File: src/rtl/mips_wb_pkg.sv
// Shared types and helpers for the MIPS register-file write-back path.
// The wb_port_arbiter build option WB_RR_EN selects round-robin arbitration.
package mips_wb_pkg;

    localparam int unsigned WB_DATA_W = 32;
    localparam logic [4:0]  REG_ZERO  = 5'd0;

    typedef struct packed {
        logic [4:0]           addr;
        logic [WB_DATA_W-1:0] data;
    } wb_entry_t;

    typedef enum logic [1:0] {GNT_NONE, GNT_ALU, GNT_LD} grant_e;

    typedef enum logic {LAST_ALU, LAST_LD} last_e;

    // One-hot register decode; $0 never shows up as a pending destination.
    function automatic logic [31:0] reg_onehot(input logic [4:0] addr);
        logic [31:0] v;
        v       = 32'd0;
        v[addr] = 1'b1;
        v[0]    = 1'b0;
        return v;
    endfunction

endpackage

File: src/rtl/wb_fifo.sv
// DEPTH-entry synchronous request queue holding {addr, data}, with a decoded
// destination vector of all occupied entries for the pending-write scoreboard.
module wb_fifo
    import mips_wb_pkg::*;
#(
    parameter int unsigned DATA_W = WB_DATA_W,
    parameter int unsigned DEPTH  = 2
) (
    input  logic              clk,
    input  logic              reset,
    input  logic              push,
    input  logic              pop,
    input  logic [4:0]        din_addr,
    input  logic [DATA_W-1:0] din_data,
    output logic [4:0]        dout_addr,
    output logic [DATA_W-1:0] dout_data,
    output logic              empty,
    output logic              full,
    output logic [31:0]       addr_vec
);

    localparam int unsigned PW = (DEPTH > 1) ? $clog2(DEPTH) : 1;
    localparam int unsigned CW = $clog2(DEPTH + 1);

    logic [4:0]        addr_mem [DEPTH];
    logic [DATA_W-1:0] data_mem [DEPTH];
    logic [PW-1:0]     wr_ptr;
    logic [PW-1:0]     rd_ptr;
    logic [CW-1:0]     count;
    logic              do_push;
    logic              do_pop;

    assign empty   = (count == '0);
    assign full    = (count == CW'(DEPTH));
    assign do_push = push && !full;
    assign do_pop  = pop && !empty;

    assign dout_addr = addr_mem[rd_ptr];
    assign dout_data = data_mem[rd_ptr];

    always_ff @(posedge clk) begin
        if (do_push) begin
            addr_mem[wr_ptr] <= din_addr;
            data_mem[wr_ptr] <= din_data;
        end
    end

    // Pointers wrap naturally since DEPTH is a power of two.
    always_ff @(posedge clk or posedge reset) begin
        if (reset) begin
            wr_ptr <= '0;
            rd_ptr <= '0;
            count  <= '0;
        end else begin
            if (do_push) wr_ptr <= wr_ptr + 1'b1;
            if (do_pop)  rd_ptr <= rd_ptr + 1'b1;
            if (do_push && !do_pop)      count <= count + 1'b1;
            else if (do_pop && !do_push) count <= count - 1'b1;
        end
    end

    always_comb begin
        addr_vec = 32'd0;
        for (int unsigned i = 0; i < DEPTH; i++) begin
            if (((DEPTH + i - 32'(rd_ptr)) % DEPTH) < 32'(count)) begin
                addr_vec = addr_vec | reg_onehot(addr_mem[i]);
            end
        end
    end

endmodule

File: src/rtl/wb_port_arbiter.sv
// Write-back port controller: queues ALU and load writes and arbitrates the single
// register-file write port. Define WB_RR_EN for round-robin, else loads have priority.
module wb_port_arbiter
    import mips_wb_pkg::*;
#(
    parameter int unsigned DATA_W = WB_DATA_W,
    parameter int unsigned DEPTH  = 2
) (
    input  logic              clk,
    input  logic              reset,
    input  logic              alu_valid,
    output logic              alu_ready,
    input  logic              alu_reg_dst,
    input  logic [4:0]        alu_rt,
    input  logic [4:0]        alu_rd,
    input  logic [DATA_W-1:0] alu_data,
    input  logic              ld_valid,
    output logic              ld_ready,
    input  logic [4:0]        ld_rt,
    input  logic [DATA_W-1:0] ld_data,
    output logic              rf_we,
    output logic [4:0]        rf_waddr,
    output logic [DATA_W-1:0] rf_wdata,
    output logic [31:0]       pending
);

    logic              alu_full, alu_empty, ld_full, ld_empty;
    logic [4:0]        alu_head_addr, ld_head_addr;
    logic [DATA_W-1:0] alu_head_data, ld_head_data;
    logic [31:0]       alu_vec, ld_vec;
    logic [4:0]        alu_dst;
    grant_e            gnt;

    assign alu_ready = !alu_full;
    assign ld_ready  = !ld_full;
    assign alu_dst   = alu_reg_dst ? alu_rd : alu_rt;

    wb_fifo #(.DATA_W(DATA_W), .DEPTH(DEPTH)) u_alu_q (
        .clk       (clk),
        .reset     (reset),
        .push      (alu_valid && alu_ready),
        .pop       (gnt == GNT_ALU),
        .din_addr  (alu_dst),
        .din_data  (alu_data),
        .dout_addr (alu_head_addr),
        .dout_data (alu_head_data),
        .empty     (alu_empty),
        .full      (alu_full),
        .addr_vec  (alu_vec)
    );

    wb_fifo #(.DATA_W(DATA_W), .DEPTH(DEPTH)) u_ld_q (
        .clk       (clk),
        .reset     (reset),
        .push      (ld_valid && ld_ready),
        .pop       (gnt == GNT_LD),
        .din_addr  (ld_rt),
        .din_data  (ld_data),
        .dout_addr (ld_head_addr),
        .dout_data (ld_head_data),
        .empty     (ld_empty),
        .full      (ld_full),
        .addr_vec  (ld_vec)
    );

`ifdef WB_RR_EN
    last_e last_q;

    always_comb begin
        gnt = GNT_NONE;
        if (!alu_empty && !ld_empty) gnt = (last_q == LAST_ALU) ? GNT_LD : GNT_ALU;
        else if (!alu_empty)         gnt = GNT_ALU;
        else if (!ld_empty)          gnt = GNT_LD;
    end

    always_ff @(posedge clk or posedge reset) begin
        if (reset) begin
            last_q <= LAST_LD;
        end else if (gnt == GNT_ALU) begin
            last_q <= LAST_ALU;
        end else if (gnt == GNT_LD) begin
            last_q <= LAST_LD;
        end
    end
`else
    always_comb begin
        gnt = GNT_NONE;
        if (!ld_empty)       gnt = GNT_LD;
        else if (!alu_empty) gnt = GNT_ALU;
    end
`endif

    // Writes to $0 still pass through the output stage, only with the enable low.
    always_ff @(posedge clk or posedge reset) begin
        if (reset) begin
            rf_we    <= 1'b0;
            rf_waddr <= REG_ZERO;
            rf_wdata <= '0;
        end else begin
            unique case (gnt)
                GNT_ALU: begin
                    rf_we    <= (alu_head_addr != REG_ZERO);
                    rf_waddr <= alu_head_addr;
                    rf_wdata <= alu_head_data;
                end
                GNT_LD: begin
                    rf_we    <= (ld_head_addr != REG_ZERO);
                    rf_waddr <= ld_head_addr;
                    rf_wdata <= ld_head_data;
                end
                default: rf_we <= 1'b0;
            endcase
        end
    end

    assign pending = alu_vec | ld_vec | (rf_we ? reg_onehot(rf_waddr) : 32'd0);

endmodule

File: config.mk
export PLATFORM = ihp-sg13g2
export DESIGN_NAME = wb_port_arbiter
export DESIGN_NICKNAME = d
export VERILOG_FILES = /design/src/rtl/mips_wb_pkg.sv /design/src/rtl/wb_fifo.sv /design/src/rtl/wb_port_arbiter.sv
export SDC_FILE = /design/constraint.sdc
export NUM_CORES = 1
export LEC_CHECK = 0
export BUFFER_PORTS_ARGS = -buffer_cell sg13g2_buf_4
export CAP_MARGIN = 20
export CELL_PAD_IN_SITES_DETAIL_PLACEMENT = 1
export CELL_PAD_IN_SITES_GLOBAL_PLACEMENT = 1
export CORE_MARGIN = 30
export CORE_UTILIZATION = 37
export DETAILED_ROUTE_END_ITERATION = 7
export GPL_TIMING_DRIVEN = 0
export PLACE_DENSITY = 0.7
export SYNTH_ARGS = -nofsm -noshare
export SYNTH_HDL_FRONTEND = slang
export SYNTH_SLANG_ARGS = --single-unit
export TNS_END_PERCENT = 50
File: constraint.sdc
create_clock -name clk -period 1.71 [get_ports clk]
set_clock_uncertainty 0.15 [all_clocks]
set_input_delay 0.171 -clock clk [delete_from_list [all_inputs] [get_ports clk]]
set_output_delay 0.171 -clock clk [all_outputs]
set_load 0.02 [all_outputs]
File: ihp-sg13g2_excerpts/config.mk
# Excerpt of ihp-sg13g2/config.mk
# A value set with ?= is a default, which the design's own settings replace.
export DONT_USE_CELLS += \
sg13g2_lgcp_1 \
sg13g2_sighold \
sg13g2_slgcp_1 \
sg13g2_dfrbp_2
export CORE_MARGIN ?= 17.5
export PLACE_DENSITY ?= 0.65
export MIN_ROUTING_LAYER    ?= Metal2
export MAX_ROUTING_LAYER    ?= Metal5
File: ihp-sg13g2_excerpts/tech.lef
# Excerpt of ihp-sg13g2/lef/sg13g2_tech.lef
LAYER Metal1
  TYPE ROUTING ;
  DIRECTION HORIZONTAL ;
  PITCH 0.42 ;
  WIDTH 0.16 ;
END Metal1
LAYER Metal2
  TYPE ROUTING ;
  DIRECTION VERTICAL ;
  PITCH 0.48 ;
  WIDTH 0.20 ;
END Metal2
LAYER Metal3
  TYPE ROUTING ;
  DIRECTION HORIZONTAL ;
  PITCH 0.42 ;
  WIDTH 0.20 ;
END Metal3
LAYER Metal4
  TYPE ROUTING ;
  DIRECTION VERTICAL ;
  PITCH 0.48 ;
  WIDTH 0.20 ;
END Metal4
LAYER Metal5
  TYPE ROUTING ;
  DIRECTION HORIZONTAL ;
  PITCH 0.42 ;
  WIDTH 0.20 ;
END Metal5
# Excerpt of ihp-sg13g2/lef/sg13g2_stdcell.lef
SITE CoreSite
  CLASS CORE ;
  SIZE 0.48 BY 3.78 ;
END CoreSite
File: ihp-sg13g2_excerpts/setRC.tcl
# Excerpt of ihp-sg13g2/setRC.tcl
# kohm/um and pF/um, for estimates until the routed wires are extracted.
set_layer_rc -layer Metal2 -resistance 2.53519E-03 -capacitance 1.69121E-04
set_layer_rc -layer Metal3 -resistance 1.54329E-03 -capacitance 1.82832E-04
set_layer_rc -layer Metal4 -resistance 6.31424E-04 -capacitance 1.66454E-04
set_layer_rc -layer Metal5 -resistance 6.84051E-04 -capacitance 8.57431E-05
set_wire_rc -signal -resistance 2.07259E-03 -capacitance 1.73072E-04
set_wire_rc -clock -resistance 2.48603E-03 -capacitance 1.44812E-04
File: ihp-sg13g2_excerpts/cells.lib
/* Parts of the Liberty data used for synthesis and timing (excerpt, values as in the source).
   Cells: for some kinds of gate, the type with the most total area after synthesis of the first
   run. Some cells of the worst setup path after layout of the first run are included. Delay tables
   are given for some arcs of that path, cut to the rows and columns near its slews and loads. Of an
   arc's conditions, only those that set its delay on the path are kept. Other cells, attributes and
   tables are omitted. */
/* ihp-sg13g2/lib/sg13g2_stdcell_typ_1p20V_25C.lib */
library (sg13g2_stdcell_typ_1p20V_25C) {
  delay_model : table_lookup;
  capacitive_load_unit (1,pf);
  leakage_power_unit : "1pW";
  time_unit : "1ns";
  voltage_unit : "1V";
  nom_temperature : 25;
  nom_voltage : 1.2;
  operating_conditions (sg13g2_stdcell_typ_1p20V_25C) {
    process : 1;
    temperature : 25;
    voltage : 1.2;
  }
  lu_table_template (TIMING_DELAY_7x7ds1) {
    variable_1 : input_net_transition;
    variable_2 : total_output_net_capacitance;
  }
  cell (sg13g2_a21oi_2) {
    area : 14.5152;
    pin (Y) {
      direction : "output";
      function : "!((A1*A2)+B1)";
      max_capacitance : 0.6;
      timing () {
        related_pin : "B1";
        timing_sense : negative_unate;
        timing_type : combinational;
        when : "(A1 * !A2)";
        cell_rise (TIMING_DELAY_7x7ds1) {
          index_1 ("0.0186, 0.0966");
          index_2 ("0.001, 0.0468");
          values ( \
            "0.0401992, 0.177198", \
            "0.0660543, 0.212434" \
          );
        }
      }
    }
    pin (A1) {
      direction : "input";
      capacitance : 0.00581304;
    }
    pin (A2) {
      direction : "input";
      capacitance : 0.00608028;
    }
    pin (B1) {
      direction : "input";
      capacitance : 0.00564011;
    }
  }
  cell (sg13g2_a22oi_1) {
    area : 10.8486;
    cell_leakage_power : 138.865;
    pin (Y) {
      direction : "output";
      function : "!((A1*A2)+(B1*B2))";
      max_capacitance : 0.3;
    }
    pin (A1) {
      direction : "input";
      capacitance : 0.00310361;
    }
    pin (A2) {
      direction : "input";
      capacitance : 0.00309569;
    }
    pin (B1) {
      direction : "input";
      capacitance : 0.00303787;
    }
    pin (B2) {
      direction : "input";
      capacitance : 0.00301539;
    }
  }
  cell (sg13g2_buf_2) {
    area : 9.072;
    pin (X) {
      direction : "output";
      function : "A";
      max_capacitance : 0.6;
      timing () {
        related_pin : "A";
        timing_sense : positive_unate;
        timing_type : combinational;
        cell_rise (TIMING_DELAY_7x7ds1) {
          index_1 ("0.0966, 0.174");
          index_2 ("0.001, 0.0468, 0.078");
          values ( \
            "0.0935084, 0.164723, 0.20844", \
            "0.117733, 0.190429, 0.234213" \
          );
        }
      }
    }
    pin (A) {
      direction : "input";
      capacitance : 0.00261926;
    }
  }
  cell (sg13g2_dfrbpq_1) {
    area : 48.9888;
    cell_leakage_power : 510.516;
    pin (Q) {
      direction : "output";
      function : "IQ";
      max_capacitance : 0.3;
    }
    pin (CLK) {
      direction : "input";
      capacitance : 0.00276968;
    }
    pin (D) {
      direction : "input";
      capacitance : 0.00141962;
    }
    pin (RESET_B) {
      direction : "input";
      capacitance : 0.00508666;
    }
    ff (IQ,IQN) {
      clear : "RESET_B'";
      clocked_on : "CLK";
      next_state : "D";
    }
  }
  cell (sg13g2_dfrbpq_2) {
    area : 50.8032;
    pin (Q) {
      direction : "output";
      function : "IQ";
      max_capacitance : 0.6;
      timing () {
        related_pin : "CLK";
        timing_sense : non_unate;
        timing_type : rising_edge;
        cell_fall (TIMING_DELAY_7x7ds1) {
          index_1 ("0.0186, 0.0966");
          index_2 ("0.001, 0.0468, 0.078");
          values ( \
            "0.166796, 0.229169, 0.264228", \
            "0.204373, 0.266674, 0.301771" \
          );
        }
      }
    }
    pin (CLK) {
      direction : "input";
      capacitance : 0.00277906;
    }
    pin (D) {
      direction : "input";
      capacitance : 0.00142328;
    }
    pin (RESET_B) {
      direction : "input";
      capacitance : 0.00513072;
    }
    ff (IQ,IQN) {
      clear : "RESET_B'";
      clocked_on : "CLK";
      next_state : "D";
    }
  }
  cell (sg13g2_mux2_1) {
    area : 18.144;
    cell_leakage_power : 246.339;
    pin (X) {
      direction : "output";
      function : "(!S*A0)+(S*A1)";
      max_capacitance : 0.3;
    }
    pin (A0) {
      direction : "input";
      capacitance : 0.00278055;
    }
    pin (A1) {
      direction : "input";
      capacitance : 0.00288461;
    }
    pin (S) {
      direction : "input";
      capacitance : 0.00505031;
    }
  }
  cell (sg13g2_nand3_1) {
    area : 9.072;
    pin (Y) {
      direction : "output";
      function : "!(A*B*C)";
      max_capacitance : 0.3;
      timing () {
        related_pin : "A";
        timing_sense : negative_unate;
        timing_type : combinational;
        cell_fall (TIMING_DELAY_7x7ds1) {
          index_1 ("0.0186, 0.0966");
          index_2 ("0.001, 0.0234");
          values ( \
            "0.0439296, 0.180243", \
            "0.0694206, 0.217081" \
          );
        }
      }
    }
    pin (A) {
      direction : "input";
      capacitance : 0.00287977;
    }
    pin (B) {
      direction : "input";
      capacitance : 0.00300949;
    }
    pin (C) {
      direction : "input";
      capacitance : 0.00297917;
    }
  }
  cell (sg13g2_nor3_2) {
    area : 16.3296;
    pin (Y) {
      direction : "output";
      function : "!(A+B+C)";
      max_capacitance : 0.6;
      timing () {
        related_pin : "C";
        timing_sense : negative_unate;
        timing_type : combinational;
        cell_fall (TIMING_DELAY_7x7ds1) {
          index_1 ("0.0186, 0.0966");
          index_2 ("0.001, 0.0468");
          values ( \
            "0.0219158, 0.0750388", \
            "0.0433905, 0.121461" \
          );
        }
      }
    }
    pin (A) {
      direction : "input";
      capacitance : 0.00575969;
    }
    pin (B) {
      direction : "input";
      capacitance : 0.0057518;
    }
    pin (C) {
      direction : "input";
      capacitance : 0.00557185;
    }
  }
}
# ---- Cells and area after synthesis of the first run, for the excerpt's cell types
# cell_type n total_area_um2
set synth_cell_usage {}
lappend synth_cell_usage {dfrbpq_1 194 9503.8}
lappend synth_cell_usage {mux2_1 207 3755.8}
lappend synth_cell_usage {a22oi_1 96 1041.5}
lappend synth_cell_usage {nand3_1 40 362.9}
lappend synth_cell_usage {buf_2 20 181.4}
lappend synth_cell_usage {nor3_2 9 147.0}
lappend synth_cell_usage {a21oi_2 9 130.6}
lappend synth_cell_usage {{types not in the excerpt (31)} 341 3699.6}
lappend synth_cell_usage {total 916 18822.6}

# ---- Worst setup path after layout of the first run, arc by arc
# With extracted wires. A load is pins plus wire; the timer also models wire resistance, so a delay can differ from the table's value at that load.
dict set report layout_path_start {
  kind {register to output}
  launch_clk_at_ns 0.3708
}
# cell_type pins edges wire_delay_in_ns input_transition_ns fanout load_pF arc_delay_ns
set layout_arcs {}
lappend layout_arcs {dfrbpq_2 {CLK -> Q} {rise -> fall} 0.0000 0.0304 1 0.0172 0.1945}
lappend layout_arcs {buf_16 {A -> X} {fall -> fall} 0.0001 0.0391 7 0.0380 0.0794}
lappend layout_arcs {a21oi_2 {B1 -> Y} {fall -> rise} 0.0005 0.0235 4 0.0299 0.1282}
lappend layout_arcs {buf_2 {A -> X} {rise -> rise} 0.0007 0.1444 1 0.0112 0.1244}
lappend layout_arcs {nor3_2 {C -> Y} {rise -> fall} 0.0002 0.0385 1 0.0113 0.0407}
lappend layout_arcs {buf_8 {A -> X} {fall -> fall} 0.0002 0.0380 8 0.0592 0.0925}
lappend layout_arcs {a22oi_1 {B2 -> Y} {fall -> rise} 0.0011 0.0368 1 0.0035 0.0705}
lappend layout_arcs {nand3_1 {A -> Y} {rise -> fall} 0.0000 0.0750 1 0.0107 0.1246}
lappend layout_arcs {buf_4 {A -> X} {fall -> fall} 0.0002 0.1136 1 0.0240 0.1214}
dict set report layout_path_end {
  arrival_ns 1.3504
  t_required_ns 1.3890
  slack_ns 0.0386
}

==> results.yml, run 1 <==
status:
  run_status: "finished with violations"
  violations: "fanout limit"
yosys:
  netlist_area_mm2: 0.0188
  yosys-mux-area-fraction: 0.202
  sequential_fraction_of_the_synthesis_area: 0.505
  synth.largest_area_cell: "sg13g2_dfrbpq_1"
  synthesis_stage_register_bit_count: 194
  synth.area.top_cells: "sg13g2_dfrbpq_1, sg13g2_mux2_1, sg13g2_a22oi_1, sg13g2_nand2_1, sg13g2_buf_16"
  combinational_family_with_the_most_area_after_synthesis: "multiplexers"
  count_of_cell_types_in_the_netlist: 38
  synth_top_area_share: 0.505
  post_synth_and_or_nand_nor_area_fraction: 0.118
  yosys-top-cells-count: "sg13g2_mux2_1, sg13g2_dfrbpq_1, sg13g2_nand2_1"
  synthesis.yosys.warnings: 1
  synthMostInstantiatedCell: "sg13g2_mux2_1"
  compound_gate_fraction_of_synth_area: 0.0796
  synth_xor_area_frac: 0.00231
  commonest_register_cell_after_synthesis: "sg13g2_dfrbpq_1"
  syn_avg_cell_area_um2: 20.6
  syn-instance-count: 916
power_and_ir_drop:
  cellLeakagePower_uw: 1.64
  power.total_uw: 22400
  power_density_mw_per_mm2: 862
  irDropWorstVdd_v: 0.0242
clocking:
  root_buffer_cell: "sg13g2_buf_8"
  clk_pin_slew_ps: 30
  cts-root-to-sink-buffers: 3
  htree_num_levels: 5
  cts.sinks: 194
  cts-buffers-inserted: 49
  clk-insertion-delay-late_ps: 370
  clock_tree_from_tritoncts: "built"
die:
  io_pins: 156
  fp-row-count: 59
  die_w_um: 286
  floorplan.core_area_mm2: 0.0502
  floorplan.die_area_mm2: 0.0816
  die_y_um: 286
  tapcell.inserted: 0
  starting_density: 0.375
critical_path:
  max_stage_delay_ps: 190
  worst_setup_path_category: "reg -> out"
  critPathSlowestCell: "sg13g2_dfrbpq_2"
  setup.worst_path.start_class: "flop"
  cells_along_the_critical_path: "buf_16, a21oi_2, buf_2, nor3_2, buf_8, a22oi_1, nand3_1, buf_4"
  setup.worst_path.end_class: "output port"
  timing.critical_path.arrival_ps: 1350
  cp_data_required_time_ps: 1390
  reg2reg_setup_slack_ps: 140
  crit_fanout: 8
timing:
  fanout_violations: 1
  timing.slew.headroom: 0.868
  setup_viol: 0
  number_of_hold_violations_in_the_final_report: 0
  timing_max_transition_violations_final: 0
  timing.final.crit_share: 0.977
  timing.fmax_mhz: 598
  post-route-worst-setup-slack_ps: 38.6
  fin_setup_tns_ps: 0
  finalHoldWorstSlack_ps: 105
  timing.final.crit_period_ps: 1670
  grt_setup_unrepaired: "true"
  max_slew.worst_pin.slew_ps: 331
detailed_routing:
  drt-metal2-wl_mm: 25.9
  drt_drc_violations_left: 0
  routed_metal3_length_mm: 22.0
  detailroute.via_count: 8349
  drt.antenna.violating_nets: 0
  drt_pass_1_iters: 6
  drt-initial-drc-count: 385
  viasPerCell: 5.88
  overall_routed_net_length_mm: 49.7
  metal4_wl_mm: 1.72
  routed_length_per_placed_instance_um: 35.0
final_layout:
  area.growth.synth_to_final_pct: 38.2
  inserted_diodes: 0
  sequential_cell_area_mm2: 0.00952
  utilization_after_layout: 0.518
  final_nets: 1503
  multi_input_area_mm2: 0.00765
  fillCellCount: 3106
  post_route_cells_drive_above_1_share: 0.258
job:
  max_cap_violations: 0
placement:
  globalplace.congestion: 0.536
  place.detailed.hpwl_mm: 37.7
  place_worst_setup_slack_ps: -255
  port-buffer-count: 153
min_path:
  hold_path.class: "in -> async"
global_routing:
  gr-usage-all-layers: 0.0793
  grt_overflow: 0
  antenna_found_initial: 0
  grt_pass1_vias: 9092
  grt_start_max_net_pins: 17
  wire_length_of_the_first_global_routing_pass_mm: 72.0
-- critical path, delay by kind of cell, from the launching register on --
family	cells	cell delay, ps
buffers and inverters	4	410
AO/OA/AOI/OAI	2	200
flip-flops	1	190
AND/OR/NAND/NOR	2	160
-- stage by stage --
stage	area, µm²	instances
after floorplan	19900	1063
after global placement	22100	1216
after detailed placement	22500	1267
after CTS	25700	1418
after global routing	26000	1419
final	26000	1419
-- sequential cells by signal, summed over array words and instances (netlist names) --
signal and cells:
u_alu_q.rd_ptr 1, u_ld_q.wr_ptr 1, u_ld_q.addr_mem 10, rf_waddr 5, u_alu_q.addr_mem 10, rf_we 1, u_alu_q.data_mem 64, u_ld_q.count 2
u_ld_q.data_mem 64, u_alu_q.wr_ptr 1, u_alu_q.count 2, rf_wdata 32, u_ld_q.rd_ptr 1
-- cell type report --
class,instances,area share
plain buffers,78,0.0578
clock buffers,49,0.0578
clock inverters,2,0.000418
inverters,19,0.00474
multi-input cells,603,0.294
flip-flops and latches,194,0.366
tie cells,149,0.0416
repair buffers,325,0.178
-- power breakdown --
group	internal [µW]	total, µW	switching (µW)
clock network	2780	4180	1400
registers	9210	10100	873
logic	4460	8160	3700
-- timing repair --
item	in CTS	in global routing
setup endpoints to repair	63	42
pin swaps	26	35
resized for setup	35	47
setup buffers	25	15
hold endpoints to repair	153	0
hold buffers	81	0
-- cell usage in the layout, fill, tap and decap left out, types with 3 or more instances in the layout --
cell type and n:
sg13g2_mux2_1 207, sg13g2_and3_1 12, sg13g2_dfrbpq_2 8, sg13g2_buf_16 29
sg13g2_tiehi 148, sg13g2_dlygate4sd3_1 81, sg13g2_dfrbpq_1 186, sg13g2_a21oi_1 19
sg13g2_o21ai_1 14, sg13g2_a22oi_1 96, sg13g2_nand2b_1 10, sg13g2_nor3_1 9
sg13g2_buf_1 71, sg13g2_nand2b_2 3, sg13g2_nor2b_2 8, sg13g2_nor3_2 16
sg13g2_buf_8 77, sg13g2_or2_1 4, sg13g2_nand2_1 103, sg13g2_nor2_2 5
sg13g2_inv_1 14, sg13g2_buf_2 28, sg13g2_nand3_1 40, sg13g2_and2_2 4
sg13g2_nor2b_1 12, sg13g2_a21oi_2 9, sg13g2_and2_1 11, sg13g2_nor2_1 8
sg13g2_buf_4 166, sg13g2_inv_2 5
-- cell families after synthesis --
group / Yosys count
buffers and inverters: 117
other: 2
XOR/XNOR: 3
multiplexers: 209
flip-flops: 194
AND/OR/NAND/NOR: 251
AO/OA/AOI/OAI: 140
-- per-layer routing --
| layer | vias to the layer above | global-route usage | part of all wire |
|---|---|---|---|
| Metal1 | 4253 | - | - |
| Metal2 | 3877 | 0.192 | 0.52 |
| Metal3 | 213 | 0.127 | 0.44 |
| Metal4 | 6 | 0.00505 | 0.035 |
| Metal5 | - | 0 | 0.00026 |
-- worst paths after layout --
path	depth (start not counted)	startpoint	end
setup / recovery	8	u_alu_q.count[1]	pending[9]
hold / removal	3	reset	u_alu_q.wr_ptr
setup reg to reg	7	u_alu_q.rd_ptr	rf_wdata[5]
hold reg to reg	2	rf_wdata[20]	rf_wdata[20]
max in group asynchronous	5	reset	rf_wdata[31]
min in group clk	2	rf_wdata[20]	rf_wdata[20]
No activity file was read; power rests on OpenSTA's default activity.
==> run 2, diff against run 1 <==
Settings changed: CTS_BUF_LIST set to sg13g2_buf_4 sg13g2_buf_8.
==> run 2 against run 1 <==
Compared with the run above:
- the flow still finishes with violations (fanout limit)
- global-route usage down 0.14 points
- first-iteration DRC count down 17%
- worst setup slack better by 30 ps
- cell count down 0.92%
- largest cell class unchanged
==> results.yml, run 2 (same netlist as run 1, synthesis figures left out) <==
status:
  run_status: "finished with violations"
  violations: "fanout limit"
power_and_ir_drop:
  power_density_mw_per_mm2: 847
  cellLeakagePower_uw: 1.66
  power.total_uw: 21500
  irDropWorstVdd_v: 0.00885
critical_path:
  max_stage_delay_ps: 200
  cp_data_required_time_ps: 1390
  worst_setup_path_category: "reg -> out"
  setup.worst_path.start_class: "flop"
  critPathSlowestCell: "sg13g2_dfrbpq_1"
  timing.critical_path.arrival_ps: 1320
  cells_along_the_critical_path: "buf_16, a21oi_2, buf_1, nor3_2, buf_8, a22oi_1, nand3_1, buf_4"
  crit_fanout: 8
  setup.worst_path.end_class: "output port"
detailed_routing:
  overall_routed_net_length_mm: 48.9
  viasPerCell: 5.84
  routed_length_per_placed_instance_um: 34.8
  drt_pass_1_iters: 5
  drt_drc_violations_left: 0
  drt-initial-drc-count: 319
  drt.antenna.violating_nets: 0
  detailroute.via_count: 8210
min_path:
  hold_path.class: "in -> reg"
clocking:
  clock_tree_from_tritoncts: "built"
  clk_pin_slew_ps: 30
  cts-root-to-sink-buffers: 3
  cts.sinks: 194
  clk-insertion-delay-late_ps: 310
  cts-buffers-inserted: 49
  root_buffer_cell: "sg13g2_buf_8"
  htree_num_levels: 5
global_routing:
  antenna_found_initial: 0
  gr-usage-all-layers: 0.0780
  grt_start_max_net_pins: 17
  grt_overflow: 0
  wire_length_of_the_first_global_routing_pass_mm: 70.8
  grt_pass1_vias: 8934
die:
  die_y_um: 286
  fp-row-count: 59
  floorplan.core_area_mm2: 0.0502
  tapcell.inserted: 0
  io_pins: 156
  starting_density: 0.375
  die_w_um: 286
  floorplan.die_area_mm2: 0.0816
final_layout:
  final_common_cell: "sg13g2_mux2_1"
  mostFrequentLayoutCells: "sg13g2_mux2_1, sg13g2_dfrbpq_1, sg13g2_buf_4, sg13g2_tiehi, sg13g2_nand2_1"
  layout_top_registers: "u_alu_q.data_mem: 64 flops, u_ld_q.data_mem: 64 flops, rf_wdata: 32 flops"
  inserted_diodes: 0
  area.growth.synth_to_final_pct: 34.6
  final_nets: 1490
  post_route_cells_drive_above_1_share: 0.245
timing:
  finalHoldWorstSlack_ps: 16.1
  grt_setup_unrepaired: "true"
  fin_setup_tns_ps: 0
  max_slew.worst_pin.slew_ps: 340
  timing.final.crit_period_ps: 1640
  timing_max_transition_violations_final: 0
  setup_viol: 0
  timing.slew.headroom: 0.865
  timing.fmax_mhz: 609
  fanout_violations: 1
  number_of_hold_violations_in_the_final_report: 0
  timing.final.crit_share: 0.960
placement:
  globalplace.congestion: 0.536
  port-buffer-count: 153
  place.detailed.hpwl_mm: 37.7
job:
  max_cap_violations: 0
==> run 2: changes by cell type in the layout (fill, tap and decap cells not counted), moves of 4 or more <==
cell	delta
sg13g2_buf_16	-15
sg13g2_dfrbpq_1	+5
sg13g2_dfrbpq_2	-5
sg13g2_dlygate4sd3_1	-6
sg13g2_inv_1	+4
==> run 2: area by class of cell <==
type                       instances  area, µm²
clock inverter                     2       10.9
sequential                       194       9510
tie                              149       1080
fill                            3153      24900
timing repair buffer             305       4270
multi-input combinational        603       7630
clock buffer                      49       1160
buffer                            85       1560
inverter                          19        112
==> run 2: per-layer routing <==
layer	wire, µm	track usage	part of all wire	vias to the layer above
Metal5	0	0	0	-
Metal4	1410	0.00442	0.029	0
Metal3	21900	0.126	0.45	174
Metal2	25600	0.188	0.52	3811
Metal1	-	-	-	4225
==> run 2: final timing paths <==
kind                             startpoint                      to  slack [ps]  cells past startpoint
min reg2reg                    rf_wdata[20]            rf_wdata[20]         140                      2
min in group asynchronous             reset          u_alu_q.wr_ptr         200                      3
max                        u_alu_q.count[1]              pending[9]          70                      8
max in group asynchronous             reset            rf_wdata[31]         460                      5
min                               alu_rt[4]  u_alu_q.addr_mem[1][4]          20                      4
max reg2reg                  u_alu_q.rd_ptr            rf_wdata[18]         110                      7
==> run 2: metrics by stage <==
stage | instances | utilization | setup slack [ps] | instance area [µm²]
after global placement | 1216 | 0.440 | -273 | 22100
after global routing | 1406 | 0.505 | -11.5 | 25300
after floorplan | 1063 | - | 378 | 19900
after CTS | 1392 | 0.496 | -52.8 | 24900
final | 1406 | 0.505 | 68.8 | 25300
after detailed placement | 1267 | 0.448 | -255 | 22500
==> run 2: worst max-delay path, delay by kind of cell (launching register included) <==
kind | cells | cell delay (ps)
buffers and inverters | 4 | 420
DFF | 1 | 200
AOI/OAI and AO/OA | 2 | 200
and+or+nand+nor | 2 | 180
==> run 2: report_power, final <==
| group | switching [µW] | internal (µW) |
|---|---|---|
| Combinational | 3700 | 4340 |
| Clock | 1280 | 2100 |
| Sequential | 841 | 9200 |
==> run 2: what timing repair did <==
action | in CTS | in global routing
hold buffers | 74 | 1
resized for setup | 15 | 31
hold endpoints to repair | 147 | 1
setup buffers | 0 | 26
endpoints found under the setup margin | 61 | 36
cloned | 0 | 0
pin swaps | 9 | 23
==> run 3, diff against run 2 <==
Settings changed: CORE_ASPECT_RATIO set to 2.
==> run 3 against run 2 <==
Compared with the run above:
- the run still ends with fanout limit unresolved
- wire length is 4.6% higher
- critical path depth is 1 lower
- clock power barely moved
- die area increased by 2.0%
- sequential share of layout area fell by 0.25 points
- sequential power hardly changed
- clock-buffer cell count did not move
- cell count rose by 0.14%
- combinational power rose by 2.6%
- maximum frequency increased by 1.3%
- global-route usage is 0.35 points higher
- largest cell class unchanged
==> results.yml, run 3 (same netlist as run 1, synthesis figures left out) <==
status:
  run_status: "finished with violations"
  violations: "fanout limit"
critical_path:
  crit_top_cell: "sg13g2_buf_8"
  setup.worst_path.start_class: "flop"
  crit_fanout: 6
  cells_along_the_critical_path: "buf_8, nand2b_1, buf_8, a21o_2, or2_1, nand3_1, buf_4"
  timing.critical_path.arrival_ps: 1300
  cp_data_required_time_ps: 1390
  critical_path.n_buffers_inverters: 3
  worst_setup_path_category: "reg -> out"
  max_stage_delay_ps: 210
  setup.worst_path.end_class: "output port"
  critPathSlowestCell: "sg13g2_a21o_2"
  critPathTopFamily: "simple AND/OR/NAND/NOR gates"
clocking:
  clk_pin_slew_ps: 30
  clock_tree_from_tritoncts: "built"
  htree_num_levels: 5
  cts.sinks: 194
  clk-insertion-delay-late_ps: 310
  root_buffer_cell: "sg13g2_buf_8"
  cts-root-to-sink-buffers: 3
  cts-buffers-inserted: 49
timing:
  max_slew.worst_pin.slew_ps: 349
  setup_viol: 0
  timing_max_transition_violations_final: 0
  number_of_hold_violations_in_the_final_report: 0
  fin_setup_tns_ps: 0
  fanout_violations: 1
  timing.slew.headroom: 0.861
  timing.final.crit_share: 0.948
  timing.fmax_mhz: 617
  timing.final.crit_period_ps: 1620
final_layout:
  inserted_diodes: 0
  mostFrequentLayoutCells: "sg13g2_mux2_1, sg13g2_dfrbpq_1, sg13g2_buf_4, sg13g2_tiehi, sg13g2_nand2_1"
  post_route_cells_drive_above_1_share: 0.248
  utilization_after_layout: 0.506
  layout_top_registers: "u_alu_q.data_mem: 64 flops, u_ld_q.data_mem: 64 flops, rf_wdata: 32 flops"
  area.growth.synth_to_final_pct: 35.5
  final_cell_count_no_fill: 1408
  final_common_cell: "sg13g2_mux2_1"
  final_nets: 1492
placement:
  dp.cells: 1269
  port-buffer-count: 153
  place.detailed.hpwl_mm: 40.8
  globalplace.congestion: 0.540
global_routing:
  wire_length_of_the_first_global_routing_pass_mm: 73.8
  grt_pass1_vias: 9084
  grt.busiest_layer: "Metal2"
  grt_overflow: 0
  gr-usage-metal2: 0.219
  gr-usage-metal3: 0.114
  antenna_found_initial: 0
  global_route.usage.metal4: 0.00491
  grt_start_max_net_pins: 17
  gr-usage-all-layers: 0.0815
die:
  starting_density: 0.373
  floorplan.core_area_mm2: 0.0504
  tapcell.inserted: 0
  die_w_um: 220
  die_y_um: 379
  io_pins: 156
  floorplan.die_area_mm2: 0.0832
  fp-row-count: 84
min_path:
  hold_path.class: "in -> reg"
job:
  max_cap_violations: 0
detailed_routing:
  routed_length_per_placed_instance_um: 36.3
  detailroute.via_count: 8510
  drt_drc_violations_left: 0
  drt-initial-drc-count: 509
  drt_pass_1_iters: 5
  viasPerCell: 6.04
  overall_routed_net_length_mm: 51.2
  drt.antenna.violating_nets: 0
power_and_ir_drop:
  irDropWorstVdd_v: 0.00918
  cellLeakagePower_uw: 1.67
  power_density_mw_per_mm2: 847
run 3: power by group:
group / total, µW / switching (µW) / internal [µW]
logic: 8250 / 3840 / 4410
registers: 9980 / 783 / 9200
clock network: 3380 / 1280 / 2100
run 3: worst min-delay path, stage by stage:
cell and delay [ps]:
sg13g2_buf_4 50, sg13g2_nor2b_1 60, sg13g2_a21oi_1 100, sg13g2_o21ai_1 70
run 3: per-layer routing:
layer	wire [µm]	vias up	share of wire
Metal3	19900	259	0.39
Metal4	2360	2	0.046
Metal1	-	4231	-
Metal5	9	-	0.00018
Metal2	28900	4018	0.56
run 3: metrics by stage:
stage               worst slack (ps)  total power (µW)  cell area, µm²  hold WS (ps)
floorplan                        378             14900           19900           118
global placement                -358             17400           22100           129
detailed placement              -302             17800           22500           131
CTS                            -27.3             21500           25100          8.61
global route                   -25.3             22700           25500          3.61
finish                          89.1             21600           25500          42.8
run 3: repair_timing:
| action | in CTS | in global routing |
|---|---|---|
| gates resized for setup | 27 | 26 |
| endpoints found under the setup margin | 88 | 54 |
| hold buffers | 82 | 0 |
| setup buffers | 0 | 20 |
| hold endpoints to repair | 151 | 0 |
| pin swaps | 9 | 20 |
run 3: final timing paths:
path	start	end	slack, ps	depth (start not counted)
worst max-delay path	u_ld_q.rd_ptr	pending[8]	90	7
worst min-delay path	alu_rt[1]	u_alu_q.addr_mem[1][1]	40	4
worst max register to register	u_alu_q.rd_ptr	rf_wdata[31]	130	7
worst min register to register	rf_wdata[27]	rf_wdata[27]	140	2
max in group asynchronous	reset	rf_wdata[5]	820	4
min in group asynchronous	reset	u_ld_q.rd_ptr	200	3
run 3: area by class of cell:
| class | count | area (µm²) |
|---|---|---|
| repair buffers | 308 | 4430 |
| clock inverters | 2 | 10.9 |
| tie cells | 149 | 1080 |
| multi-input cells | 603 | 7640 |
| plain buffers | 84 | 1570 |
| fillers | 3196 | 24900 |
| clock buffers | 49 | 1160 |
| flip-flops and latches | 194 | 9510 |
| inverters | 19 | 111 |
